**src/rtl/clk_div_pkg.sv**
```systemverilog
// Shared types and parameter defaults for the divided-clock monitor.
package clk_div_pkg;

    typedef enum logic [1:0] {
        StIdle,
        StMeasure,
        StLocked,
        StLost
    } state_e;

    localparam int unsigned CNT_W_DEF       = 8;
    localparam int unsigned LOCK_CNT_DEF    = 4;
    localparam int unsigned TIMEOUT_CYC_DEF = 64;

endpackage

```
**src/rtl/clk_edge_detect.sv**
```systemverilog
// Registers the divided-clock level and flags its rising/falling edges.
module clk_edge_detect (
    input  logic i_clk,
    input  logic i_reset,
    input  logic i_level,
    output logic o_rise,
    output logic o_rise_tick,
    output logic o_fall_tick
);

    logic r_d_q;
    logic r_rise_tick;
    logic r_fall_tick;

    always_ff @(posedge i_clk) begin
        if (i_reset) begin
            r_d_q       <= 1'b0;
            r_rise_tick <= 1'b0;
            r_fall_tick <= 1'b0;
        end else begin
            r_d_q       <= i_level;
            r_rise_tick <= i_level & ~r_d_q;
            r_fall_tick <= ~i_level & r_d_q;
        end
    end

    // Unregistered rise qualifier consumed by the counter/FSM on this same edge.
    assign o_rise      = i_level & ~r_d_q;
    assign o_rise_tick = r_rise_tick;
    assign o_fall_tick = r_fall_tick;

endmodule

```
**src/rtl/clk_div_monitor.sv**
```systemverilog
// Measures the rise-to-rise period of a divided clock and tracks lock and loss
// of that clock against a reference period captured after the first edge.
module clk_div_monitor
    import clk_div_pkg::*;
#(
    parameter int unsigned CNT_W       = CNT_W_DEF,
    parameter int unsigned LOCK_CNT    = LOCK_CNT_DEF,
    parameter int unsigned TIMEOUT_CYC = TIMEOUT_CYC_DEF
) (
    input  logic             clk,
    input  logic             reset,
    input  logic             div_clk_in,
    input  logic             clear,
    output logic             rise_tick,
    output logic             fall_tick,
    output logic [CNT_W-1:0] period,
    output logic             period_valid,
    output logic             locked,
    output logic             lost
);

    localparam int unsigned      STB_W    = $clog2(LOCK_CNT + 1);
    localparam logic [CNT_W-1:0] CNT_MAX  = {CNT_W{1'b1}};
    localparam logic [CNT_W-1:0] CNT_TO   = CNT_W'(TIMEOUT_CYC);
    localparam logic [STB_W-1:0] STB_LOCK = STB_W'(LOCK_CNT);

    logic w_rise;
    logic w_soft_rst;
    logic w_match;

    state_e           r_state,        w_state_d;
    logic [CNT_W-1:0] r_cnt,          w_cnt_d;
    logic [CNT_W-1:0] r_period,       w_period_d;
    logic             r_period_valid, w_period_valid_d;
    logic [CNT_W-1:0] r_ref_period,   w_ref_period_d;
    logic [STB_W-1:0] r_stable,       w_stable_d;
    logic             r_first,        w_first_d;

    clk_edge_detect u_edge (
        .i_clk       (clk),
        .i_reset     (reset),
        .i_level     (div_clk_in),
        .o_rise      (w_rise),
        .o_rise_tick (rise_tick),
        .o_fall_tick (fall_tick)
    );

    // Soft clear resets everything except the edge detector history.
    assign w_soft_rst = reset | clear;
    assign w_match    = (r_cnt == r_ref_period);

    always_ff @(posedge clk) begin
        if (w_soft_rst) begin
            r_state <= StIdle;
        end else begin
            r_state <= w_state_d;
        end
    end

    always_comb begin
        w_state_d        = r_state;
        w_cnt_d          = (r_cnt == CNT_MAX) ? r_cnt : r_cnt + CNT_W'(1);
        w_period_d       = r_period;
        w_period_valid_d = 1'b0;
        w_ref_period_d   = r_ref_period;
        w_stable_d       = r_stable;
        w_first_d        = r_first;

        if (w_rise) begin
            w_cnt_d = CNT_W'(1);
        end

        unique case (r_state)
            StIdle, StLost: begin
                if (w_rise) begin
                    w_state_d  = StMeasure;
                    w_stable_d = '0;
                    w_first_d  = 1'b1;
                end
            end
            StMeasure: begin
                if (w_rise) begin
                    w_period_d       = r_cnt;
                    w_period_valid_d = 1'b1;
                    if (r_first) begin
                        w_ref_period_d = r_cnt;
                        w_first_d      = 1'b0;
                    end else if (w_match) begin
                        w_stable_d = r_stable + STB_W'(1);
                        if (w_stable_d == STB_LOCK) begin
                            w_state_d = StLocked;
                        end
                    end else begin
                        w_stable_d = '0;
                    end
                end else if (r_cnt == CNT_TO) begin
                    w_state_d = StLost;
                end
            end
            StLocked: begin
                if (w_rise) begin
                    w_period_d       = r_cnt;
                    w_period_valid_d = 1'b1;
                    if (!w_match) begin
                        w_state_d  = StMeasure;
                        w_stable_d = '0;
                    end
                end else if (r_cnt == CNT_TO) begin
                    w_state_d = StLost;
                end
            end
            default: w_state_d = StIdle;
        endcase
    end

    always_comb begin
        locked = (r_state == StLocked);
        lost   = (r_state == StLost);
    end

    always_ff @(posedge clk) begin
        if (w_soft_rst) begin
            r_cnt          <= '0;
            r_period       <= '0;
            r_period_valid <= 1'b0;
            r_ref_period   <= '0;
            r_stable       <= '0;
            r_first        <= 1'b1;
        end else begin
            r_cnt          <= w_cnt_d;
            r_period       <= w_period_d;
            r_period_valid <= w_period_valid_d;
            r_ref_period   <= w_ref_period_d;
            r_stable       <= w_stable_d;
            r_first        <= w_first_d;
        end
    end

    assign period       = r_period;
    assign period_valid = r_period_valid;

endmodule

```
**config.mk**
```make
export PLATFORM = asap7
export DESIGN_NAME = clk_div_monitor
export DESIGN_NICKNAME = d
export VERILOG_FILES = /design/src/rtl/clk_div_pkg.sv /design/src/rtl/clk_edge_detect.sv /design/src/rtl/clk_div_monitor.sv
export SDC_FILE = /design/constraint.sdc
export NUM_CORES = 1
export LEC_CHECK = 0
export BUFFER_PORTS_ARGS = -buffer_cell BUFx4_ASAP7_75t_R
export CORE_ASPECT_RATIO = 0.75
export CORE_UTILIZATION = 50
export CORNER = BC
export DETAILED_ROUTE_END_ITERATION = 12
export PLACE_DENSITY = 0.7
export SLEW_MARGIN = 20
export SYNTH_ARGS = -nofsm -noshare
export SYNTH_HDL_FRONTEND = slang
export SYNTH_SLANG_ARGS = --single-unit
```
**constraint.sdc**
```tcl
# times in ps, capacitances in fF
create_clock -name clk -period 210 [get_ports clk]
set_clock_uncertainty 15 [all_clocks]
set_input_delay 42 -clock clk [delete_from_list [all_inputs] [get_ports clk]]
set_output_delay 42 -clock clk [all_outputs]
set_load 1 [all_outputs]
```
; ---- Yosys cells after proc, flatten, opt, wreduce, memory -nomap -nowiden
; Cells that the tools add are included.
[totals]
romBits = 0
word_cells = 69
output_inout_bits = 13
latchBits = 0
memories = 0
mem_bits_rw = 0
in_bits = 4
regBits = 34
[classes]
n_shift = 0
div_mod_pow = 0
magnitude_cmp = 0
bitwise = 6
multipliers = 0
add_sub_neg = 2
n_reduce_logical = 11
n_eq_ne = 17
n_mux = 22
[ops]
columns = cell, n
row1 = $mux W3, 6
row2 = $mux W2, 8
row3 = $ne A3 B3 Y1 const B, 4
row4 = $reduce_and A5 Y1, 2
row5 = $pmux W3 S3, 1
row6 = $add A8 B1 Y8 const B, 1
row7 = $eq A8 B7 Y1 const B, 1
row8 = $eq A8 B8 Y1, 1
row9 = $eq A8 B8 Y1 const B, 1
row10 = $ne A2 B1 Y1 const B, 4
row11 = $reduce_or A2 Y1, 4
row12 = $pmux W2 S3, 1
row13 = $reduce_and A3 Y1, 2
row14 = $mux W1, 5
row15 = $eq A2 B2 Y1 const B, 2
row16 = $ne A2 B2 Y1 const B, 2
row17 = $add A3 B1 Y3 const B, 1
row18 = $eq A3 B3 Y1 const B, 1
row19 = $not A1 Y1, 3
row20 = $and A1 B1 Y1, 2
row21 = $eq A2 B1 Y1 const B, 1
row22 = $logic_not A2 Y1, 1
row23 = $pmux W1 S2, 1
row24 = $reduce_and A2 Y1, 1
row25 = other kinds (2), 2

; ---- Depth between registers and ports, before layout
; Gate-level depths: netlist (run 1).
[depth]
ltp_word = 7
mapped_depth = 6
depth_no_buf = 5

; ---- By module
; A second synthesis (run 1) with hierarchy kept.
[unflattened]
hier_cells = 193
area_unflattened_um2 = 25.836
[modules_own_cells]
columns = module, instances, area_per_inst_um2, cells_each, seq_area_each_um2
row1 = clk_div_monitor, 1, 24.407, 182, 9.040
row2 = clk_edge_detect, 1, 1.429, 11, 0.875

; ---- Least setup slack after synthesis (run 1)
; OpenSTA, ideal clock, no wires.
[synth_path]
path_type = reg2reg
startpoint = register r_state[0]
endpoint = register r_ref_period[2]
path_buffers = 1
setup_ps = 15.2
arrival_ps = 169.2
synth_period_minus_slack_ps = 199.4
slack_ps = 10.6
stages_incl_launch_ff = 7
required_time_ps = 179.8
path_cell_list = DFFHQNx1 > INVx1 > AND3x2 > NAND2x2 > BUFx2 > NAND2x1 > OA211x2
[synth_via]
elab_chain_cells = 2
[synth_lines]
columns = element, line_no
row1 = start: declaration, clk_div_monitor.sv:31  ; state_e r_state, w_state_d;
row2 = start signal: assignment, clk_div_monitor.sv:54  ; r_state <= StIdle;
row3 = start signal: assignment, clk_div_monitor.sv:56  ; r_state <= w_state_d;
row4 = $eq A2 B1 Y1, clk_div_monitor.sv:73  ; unique case (r_state)
row5 = $reduce_and A3 Y1 (no line), --
row6 = end signal: assignment, clk_div_monitor.sv:133  ; r_ref_period <= w_ref_period_d;
row7 = end: declaration, clk_div_monitor.sv:35  ; logic [CNT_W-1:0] r_ref_period, w_ref_period_d;
; No other way between the ends.
; A chain may end at the register's enable or synchronous reset.

; ---- Worst setup path after layout (run 1)
[layout_path]
startpoint = register r_cnt[3]
endpoint = register r_state[1]
[layout_via]
elab_chain_cells = 4
elab_cells_between_ends = 9
cone_classes = eq/ne (4) / mux (4) / reduce/logical (1)
[layout_lines]
columns = element, line_no
row1 = start: declaration, clk_div_monitor.sv:32  ; logic [CNT_W-1:0] r_cnt, w_cnt_d;
row2 = start signal: assignment, clk_div_monitor.sv:130  ; r_cnt <= w_cnt_d;
row3 = $eq A8 B7 Y1, "clk_div_monitor.sv:96, clk_div_monitor.sv:108"
row4 = $mux W2, --
row5 = "$mux W2, on equally long branches", --
row6 = $pmux W2 S3, --
; Several ways; a longest one is shown, not always the timed one.

==> summary.md, run 1 <==
| Metric | Value |
|---|---|
| Cell area after synthesis | 26.2 µm² |
| Vias in the first global route | 1,703 |
| Sequential area share after synthesis | 37.9% |
| Crit path capture type | flop |
| Crit start category | flop |
| HP Class | in -> reg |
| Nets@finish | 225 |
| M3 wire len | 237 µm |
| Via-per-instance ratio | 6.74 |
| CTS Sinks | 34 |
| WL final | 470 µm |
| First-pass GRT wire length | 780 µm |
| RSZ-0062 raised after global routing | false |
| Ys flop type | DFFHQNx1 |
| Die footprint | 85.5 µm² |
| Inserted Diodes | 0 |
| Setup_tns | 0 ps |
| Synth cell types | 34 |
| Final Hold Viols | 0 |
| Clk Latency, worst-skew pair | 38 ps |
| CP arrival | 216 ps |
| CTS Hold Buffers Added | 0 |
| Vias | 1,793 |
| Final setup viols | 0 |
| GPL Wtd Cong | 0.500 |
| Synth top area cells | DFFHQNx1 (38%), OA211x2 (8.0%), XNOR2x2 (4.9%) |
| Pre-antenna DRT Iters | 5 |
| CTS Buf Count | 5 |
| Largest net degree at the start of global routing | 19 |
| Final core occ | 60.4% |
| Register bit total from synthesis | 34 |
| Final period utilization | 95.1% |
| Layout area overhead | 14.2% |
| Asr flop ratio synth | 0% |
| CTS tree | done |
| Avg Cell Area, Syn | 0.133 µm² |
| CP required | 226 ps |
| Initial DRC Count | 30 |
| Warnings from Yosys | 1 |
| Post-synth top area share | 37.9% |
| CTS clk-pin slew, worst paths | 23 ps |
| Power Density | 16,000 nW/µm² |
| Share of layout cells above drive strength 1 | 45.9% |
| DRT M2 WL | 190 µm |
| GRT Total Usage | 7.16% |
| Root Driver | BUFx2 |
| Clk buf depth | 2 |
| Syn nets | 200 |
| Initial core utilization | 53.0% |
| IO Port Bufs | 16 |
| Worst slew pin tran | 57.5 ps |
| Lkg Pwr | 20.5 nW |
| Top layer in use | M5 |
| Core Area | 49.4 µm² |
| Syn Inst Count | 196 |
| Antenna-violating nets left | 0 |
| Minimum clock period | 200 ps |
| Status | complete, no violations |
| Crit Path Class | reg -> reg |
| Relative slew slack | 82.0% |
| Drt wl/cell | 1.77 µm |
| Hpwl dp | 345 µm |
| Area leader, netlist | DFFHQNx1 |
| Max Clk Rate | 5010 MHz |
| Post-route DRC | 0 |
| IO Count | 17 |
| Max Cap Viol | 0 |
| Worst Path Max Fanout | 7 |
| Vert. Die Dim | 8.26 µm |
| Total Power | 477 µW |
| Die X | 10.4 µm |
| Grt ovf | 0 |
| Final max-slew violation count | 0 |
| H-tree depth | 2 |
| Rows | 22 |
| M4 wire length | 27 µm |
| Worst VDD drop | 0.00441 V |
[synthesized netlist by cell type (3+ instances only)]
cell	instances
NOR2x1	6
AND4x1	7
OA21x2	7
OR4x1	3
BUFx2	6
DFFHQNx1	34
XOR2x2	8
OA211x2	18
AO21x1	6
BUFx6f	3
XNOR2x2	8
AND3x1	4
AND2x2	9
OR3x1	13
INVx1	27
OAI21x1	4
NAND2x1	11
[layer usage]
| metal | up-vias | track usage (%) |
|---|---|---|
| M1 | 710 | - |
| M4 | 24 | 2.20 |
| M7 | - | 0 |
| M2 | 976 | 15.8 |
| M3 | 83 | 14.5 |
| M5 | 0 | 2.17 |
| M6 | 0 | 0 |
[path summary, 6_finish.rpt]
| check | slack (ps) | cells past startpoint | from | end |
|---|---|---|---|---|
| worst min register to register | 31 | 2 | u_edge.r_d_q | u_edge.o_fall_tick |
| worst min-delay path | 7 | 2 | div_clk_in | u_edge.r_d_q |
| worst max-delay path | 10 | 5 | r_cnt[3] | r_state[1] |
| worst max register to register | 10 | 5 | r_cnt[3] | r_state[1] |
[where the power goes]
group	internal [mW]	switching, mW
combinational	0.0368	0.0347
clock	0.0663	0.0856
sequential	0.249	0.00460
total	0.352	0.125
[worst max-delay path, stage by stage (launching register included)]
cell      delay [ps]
DFFHQNx1          57
XNOR2x2           28
AND4x1            29
AO32x2            29
OR2x2             16
OA211x2           18
[cell families after synthesis]
| group | synth area share, % |
|---|---|
| compound gates | 19.7 |
| simple gates | 22.3 |
| buf+inv | 8.97 |
| xor+xnor | 11.1 |
| flops | 37.9 |
[cell type report]
| type | instances | area [µm²] |
|---|---|---|
| clock buffers | 8 | 0.714 |
| fillers | 264 | 19.5 |
| inverters | 27 | 1.18 |
| multi-input cells | 123 | 13.9 |
| flip-flops and latches | 34 | 9.93 |
| well taps | 44 | 1.28 |
| repair buffers | 30 | 2.86 |
[through the flow]
| step | hold WS, ps | worst slack (ps) | instance area (µm²) | cells |
|---|---|---|---|---|
| 2_1_floorplan | 29.2 | 10.6 | 26.2 | 196 |
| 3_3_place_gp | 30.2 | 10.4 | 29.0 | 256 |
| 3_5_place_dp | 30.9 | 8.83 | 29.0 | 256 |
| 4_1_cts | 6.41 | 2.15 | 29.7 | 264 |
| 5_1_grt | 5.55 | 5.44 | 29.9 | 266 |
| 6_report | 7.09 | 10.3 | 29.9 | 266 |
[cell usage in the layout, fill, tap and decap left out, types with 2 or more instances in the layout]
master	count
XOR2x2	8
BUFx3	14
AO21x1	6
BUFx2	5
AND3x1	4
OA21x2	7
INVx1	27
OR2x2	2
BUFx4	16
DFFHQNx1	33
AND4x1	7
AND4x2	2
OR4x1	3
AND2x2	9
AO31x2	2
OAI21x1	4
NAND2x1	11
BUFx4f	3
OA211x2	18
OR3x1	13
NOR2x1	6
XNOR2x1	2
XNOR2x2	8
[repair_timing]
item                                    CTS  global route
resized for setup                         0             1
endpoints found under the setup margin    0             1
setup buffers                             0             2
hold endpoints to repair                  0             0
[flip-flops by register name, summed over array words and instances, names as in the netlist]
signal / cells
r_ref_period: 8
r_cnt: 8
r_state: 2
u_edge.o_rise_tick: 1
u_edge.r_d_q: 1
u_edge.o_fall_tick: 1
r_first: 1
period_valid: 1
period: 8
r_stable: 3
(Power assumes the default switching activity.)
==> run 2: changes to the inputs <==
--- a/config.mk
+++ b/config.mk
@@ -15,3 +15,4 @@
 export SYNTH_ARGS = -nofsm -noshare
 export SYNTH_HDL_FRONTEND = slang
 export SYNTH_SLANG_ARGS = --single-unit
+export TNS_END_PERCENT = 1
==> constraint.sdc (replaced) <==
# times in ps, capacitances in fF
create_clock -name clk -period 226 [get_ports clk]
set_clock_uncertainty 15 [all_clocks]
set_input_delay 45.2 -clock clk [delete_from_list [all_inputs] [get_ports clk]]
set_output_delay 45.2 -clock clk [all_outputs]
set_load 1 [all_outputs]
==> run 2 against run 1 <==
Via count is 1.2% lower. Cell count is 2.6% lower. Count of clock-buffer cells in the layout is 2 lower. Hold slack better by 4.5 ps. Final area is 2.1% lower. Critical endpoint is now locked.
==> summary.md, run 2 (synthesis results as in run 1) <==
| Metric | Value |
|---|---|
| Nets@finish | 220 (-2.2%) |
| Worst slew pin tran | 88.2 ps (+30.6 ps) |
| Core Area | 49.4 µm² (unchanged) |
| Setup Buffers After CTS | 0 (unchanged) |
| Layout area overhead | 11.8% |
| Setup_tns | 0 ps (unchanged) |
| CP required | 166 ps (-60 ps) |
| Placed Cells | 253 (-1.2%) |
| Final setup viols | 0 (unchanged) |
| RSZ-0062 raised after global routing | false |
| CTS Hold Buffers Added | 0 (unchanged) |
| Power Density | 14,100 nW/µm² (-12%) |
| Max Cap Viol | 0 (unchanged) |
| Total Power | 412 µW (-14%) |
| Crit Path Class | reg -> out |
| Lkg Pwr | 19.7 nW (-4.0%) |
| Largest net degree at the start of global routing | 19 (unchanged) |
| Final max-slew violation count | 0 (unchanged) |
| Most frequent cells in the layout | DFFHQNx1 (34), INVx1 (27), OA211x2 (18) |
| Max Clk Rate | 4600 MHz |
| Clk Latency, worst-skew pair | 37 ps (about the same) |
| Vias in the first global route | 1,610 (-5.5%) |
| Vert. Die Dim | 8.26 µm (unchanged) |
| Final worst slack | 8.40 ps (-1.92 ps) |
| GRT Total Usage | 6.58% (-0.58 points) |
| First-pass GRT wire length | 730 µm (-6.4%) |
| Worst Path Max Fanout | 7 (unchanged) |
| Setup slack at placement | 16.1 ps (+7.27 ps) |
| CP arrival | 157 ps (-58 ps) |
| CTS Sinks | 34 (unchanged) |
| Root Driver | BUFx2 |
| Die X | 10.4 µm (unchanged) |
| H-tree depth | 2 (unchanged) |
| Final period utilization | 96.3% |
| HP Class | in -> reg |
| Initial DRC Count | 76 (+150%) |
| WL final | 428 µm (-8.9%) |
| Grt ovf | 0 (unchanged) |
| Area post-placement | 28.8 µm² (-0.70%) |
| DRT M2 WL | 194 µm (+2.1%) |
| Vias | 1,771 (-1.2%) |
| Die footprint | 85.5 µm² (unchanged) |
| Crit path capture type | output port |
| IO Count | 17 (unchanged) |
| Pre-antenna DRT Iters | 2 (-3) |
| Initial core utilization | 53.0% (unchanged) |
| GPL Wtd Cong | 0.512 (+2.5%) |
| Rows | 22 (unchanged) |
| Final Hold Viols | 0 (unchanged) |
| Minimum clock period | 218 ps |
| IO Port Bufs | 16 (unchanged) |
| CTS clk-pin slew, worst paths | 21 ps (-2 ps) |
| Clk buf depth | 2 (unchanged) |
| Top layer in use | M5 |
| Status | complete, no violations |
| Share of layout cells above drive strength 1 | 43.7% (-2.2 points) |
| Post-CTS sizing | 0 (unchanged) |
| Hpwl dp | 317 µm (-8.0%) |
| Commonest non-fill, non-tap cell in the layout | DFFHQNx1 |
| # fillers | 266 (+0.76%) |
| Non-Filler Instances | 259 (-2.6%) |
| Final Hold Slack | 11.5 ps (+4.46 ps) |
| Post-route DRC | 0 (unchanged) |
| M4 wire length | 28 µm (+3.7%) |
| Design Area, Final | 29.2 µm² (-2.1%) |
| Inserted Diodes | 0 (unchanged) |
| Antenna-violating nets left | 0 (unchanged) |
| CTS Buf Count | 5 (unchanged) |
| M3 wire len | 191 µm (-19%) |
| Worst VDD drop | 0.00434 V (-1.6%) |
| Drt wl/cell | 1.65 µm (-6.5%) |
| Final core occ | 59.2% (-1.3 points) |
| Via-per-instance ratio | 6.84 (+1.4%) |
| CTS tree | done |
| Relative slew slack | 72.4% (-9.6 points) |
| Crit start category | flop |
==> run 2: cell types whose count changed in the layout (fill, tap and decap cells not counted), sizes merged <==
cell / previous run / this run
BUF: 38 / 31
==> run 2: power breakdown <==
part	total (mW)	internal, mW	leakage [nW]	switching, mW
logic	0.0630	0.0329	13.8	0.0300
registers	0.236	0.232	5.55	0.00491
clock network	0.112	0.0406	0.304	0.0715
==> run 2: area by class of cell <==
class                   count  area (µm²)  share of cell area [%]
multi-input cells         123        13.9                    47.5
flip-flops and latches     34        9.91                    33.9
repair buffers             25        2.48                    8.48
well taps                  44        1.28                    4.39
inverters                  27        1.18                    4.04
clock buffers               6       0.481                    1.65
==> run 2: worst paths after layout <==
check,start,endpoint,slack [ps],depth (start not counted)
worst max-delay path,r_state[1],locked,8,3
worst min-delay path,div_clk_in,u_edge.r_d_q,12,2
worst max register to register,r_cnt[3],r_cnt[2],21,5
worst min register to register,u_edge.r_d_q,u_edge.o_fall_tick,31,2
==> run 2: layer usage <==
layer / vias up / GRT usage (%)
M1: 698 / -
M2: 972 / 16.2
M3: 82 / 11.7
M4: 19 / 2.38
M5: 0 / 1.97
M6: 0 / 0
M7: - / 0
==> run 2: critical path, cell delays in order (launching register included) <==
cell	delay, ps
DFFHQNx1	62
INVx1	14
AND2x2	23
BUFx4	21
==> run 3: changes to the inputs <==
--- a/config.mk
+++ b/config.mk
@@ -5,6 +5,7 @@
 export SDC_FILE = /design/constraint.sdc
 export NUM_CORES = 1
 export LEC_CHECK = 0
+export ABC_AREA = 1
 export BUFFER_PORTS_ARGS = -buffer_cell BUFx4_ASAP7_75t_R
 export CORE_ASPECT_RATIO = 0.75
 export CORE_UTILIZATION = 50
==> run 3 against run 2 <==
Count of clock-buffer cells in the layout grew 2. Clock power rose by 88%. Highest routed layer unchanged. Non-clock buffer count decreased by 3. Maximum frequency rose by 3.1%. Area after synthesis up 1.0%. First-iteration DRC count fell by 49%. Combinational power fell by 3.5%. Power increased by 24%. Critical path depth rose by 5.
==> summary.md, run 3 <==
| Metric | Value |
|---|---|
| Status | complete, no violations |
| Final worst slack | 14.9 ps (+6.46 ps) |
| Relative slew slack | 82.2% (+9.7 points) |
| Final core occ | 59.7% (+0.50 points) |
| Post-CTS sizing | 0 (unchanged) |
| Slowest CP cell | DFFHQNx1 |
| RSZ-0062 raised after global routing | false |
| Rows | 23 (+4.5%) |
| Critical path cell sequence | XOR2x2 > NOR2x1 > NAND2x1 > NOR2x1 > AOI21x1 > OAI21x1 > AND2x2 > NOR2x1 |
| Antenna-violating nets left | 0 (unchanged) |
| Hpwl dp | 334 µm (+5.3%) |
| Final max-slew violation count | 0 (unchanged) |
| Cell area after synthesis | 26.4 µm² (+1.0%) |
| GR Layer Usage M2 | 15.0% (-1.1 points) |
| Sequential area share after synthesis | 37.5% (-0.38 points) |
| Vert. Die Dim | 8.30 µm (+0.39%) |
| Core Area | 51.6 µm² (+4.5%) |
| CTS Buf Count | 5 (unchanged) |
| Worst slew pin tran | 57.0 ps (-31.2 ps) |
| Post-route DRC | 0 (unchanged) |
| Nets@finish | 233 (+5.9%) |
| Clk Latency, worst-skew pair | 38 ps (about the same) |
| HP Class | in -> reg |
| Setup slack at placement | 14.5 ps (-1.64 ps) |
| Count leader, synth | DFFHQNx1 |
| Final period utilization | 93.4% (-2.9 points) |
| Max Clk Rate | 4740 MHz (+3.1%) |
| Avg Cell Area, Syn | 0.130 µm² (-2.5%) |
| Final Hold Viols | 0 (unchanged) |
| Synth top area cells | DFFHQNx1 (38%), NOR2x1 (7.3%), XOR2x2 (7.3%) |
| Warnings from Yosys | 1 (unchanged) |
| Setup Buffers After CTS | 0 (unchanged) |
| IO Count | 17 (unchanged) |
| Inserted Diodes | 0 (unchanged) |
| GRT Total Usage | 6.60% (+0.017 points) |
| Pre-antenna DRT Iters | 2 (unchanged) |
| Asr flop ratio synth | 0% (unchanged) |
| Most frequent CP cell | NOR2x1 |
| CTS Sinks | 34 (unchanged) |
| Crit path buf inv count | 0 (-2) |
| M3 GRT Util | 12.9% (+1.2 points) |
| Vias in the first global route | 1,582 (-1.7%) |
| Design Area, Final | 30.8 µm² (+5.4%) |
| Syn Inst Count | 203 (+3.6%) |
| GR peak layer | M2 |
| Root Driver | BUFx2 |
| Final setup viols | 0 (unchanged) |
| Ys flop type | DFFHQNx1 |
| Initial DRC Count | 39 (-49%) |
| Commonest non-fill, non-tap cell in the layout | DFFHQNx1 |
| Crit path capture type | flop |
| Crit Path Class | reg -> reg |
| H-tree depth | 2 (unchanged) |
| Via-per-instance ratio | 5.98 (-13%) |
| Max incr delay on CP | 58 ps (-4 ps) |
| Grt ovf | 0 (unchanged) |
| Max Cap Viol | 0 (unchanged) |
| Die footprint | 86.2 µm² (+0.79%) |
| CTS tree | done |
| Die X | 10.4 µm (+0.41%) |
| Delay-heaviest family, CP | simple AND/OR/NAND/NOR gates |
| Worst VDD drop | 0.00473 V (+9.0%) |
| Crit start category | flop |
| Total Power | 509 µW (+24%) |
| Area leader, netlist | DFFHQNx1 |
| Syn nets | 207 (+3.5%) |
| Largest net degree at the start of global routing | 20 (+1) |
| Vias | 1,650 (-6.8%) |
| Post-synth top area share | 37.5% (-0.38 points) |
| First-pass GRT wire length | 712 µm (-2.5%) |
| GPL Wtd Cong | 0.515 (+0.53%) |
| Drt wl/cell | 1.56 µm (-5.7%) |
| Clk buf depth | 2 (unchanged) |
| Worst Path Max Fanout | 5 (-2) |
| Power Density | 16,500 nW/µm² (+17%) |
| Commonest cells post-synth | DFFHQNx1 (34), INVx1 (33), NOR2x1 (22), NAND2x1 (19), OA21x2 (18) |
| CTS Hold Buffers Added | 0 (unchanged) |
| Area post-placement | 29.6 µm² (+2.9%) |
| IO Port Bufs | 16 (unchanged) |
| Setup_tns | 0 ps (unchanged) |
| WL final | 430 µm (+0.47%) |
| Share of layout cells above drive strength 1 | 40.9% (-2.9 points) |
| Minimum clock period | 211 ps (-6.46 ps) |
| Layout area overhead | 16.7% |
| Lkg Pwr | 21.0 nW (+6.4%) |
| Synth cell types | 25 (-26%) |
| CP arrival | 227 ps (+69 ps) |
| Most frequent cells in the layout | DFFHQNx1 (34), INVx1 (33), NOR2x1 (22) |
| CTS clk-pin slew, worst paths | 25 ps (+4 ps) |
| Register bit total from synthesis | 34 (unchanged) |
| Initial core utilization | 51.2% (-1.8 points) |
| M4 usage in global routing | 2.09% (-0.30 points) |
| CP required | 241 ps (+76 ps) |
==> run 3: changes by cell type after synthesis, moves of 6 or more <==
| cell | previous run | this run |
|---|---|---|
| AND4x1 | 7 | 1 |
| AOI21x1 | 1 | 10 |
| INVx1 | 27 | 33 |
| NAND2x1 | 11 | 19 |
| NOR2x1 | 6 | 22 |
| OA211x2 | 18 | 8 |
| OA21x2 | 7 | 18 |
| OR3x1 | 13 | 0 |
==> run 3: layer usage <==
layer	share of wire [%]	up-vias	wire length (µm)
M1	-	688	-
M2	45	884	193
M3	46	64	196
M4	6.7	14	29
M5	2.3	0	10
M6	0	0	0
M7	0	-	0
==> run 3: cell families (layout without fill, tap and decap cells) <==
kind of cell              count (synthesis)  after routing  share of synthesized area, %
and+or+nand+nor                          63             63                          23.4
AOI/OAI and AO/OA                        48             48                          20.0
buffers and inverters                    38             65                          6.95
DFF                                      34             34                          37.5
xor gates and xnor gates                 20             20                          12.1
==> run 3: path summary, 6_finish.rpt <==
kind / depth (start not counted) / to / slack, ps / start
setup / recovery: 8 / r_state[0] / 15 / r_cnt[2]
hold / removal: 2 / u_edge.o_rise_tick / 7 / div_clk_in
setup reg to reg: 8 / r_state[0] / 15 / r_cnt[2]
hold reg to reg: 1 / r_stable[0] / 27 / r_stable[0]
==> run 3: metrics by stage <==
step,std cells,hold slack [ps]
2_1_floorplan,203,23.9
3_3_place_gp,267,24.9
3_5_place_dp,267,26.5
4_1_cts,275,1.57
5_1_grt,276,4.43
6_report,276,7.34
==> run 3: cell type report <==
class / count / area [µm²]
well taps: 46 / 1.34
multi-input cells: 131 / 14.7
repair buffers: 22 / 2.14
flip-flops and latches: 34 / 9.91
clock buffers: 8 / 1.15
fillers: 279 / 20.8
inverters: 35 / 1.60
==> run 3: report_power, final <==
group | internal [mW] | switching, mW
Combinational | 0.0274 | 0.0334
Sequential | 0.232 | 0.00466
Clock | 0.129 | 0.0824
Total | 0.388 | 0.120
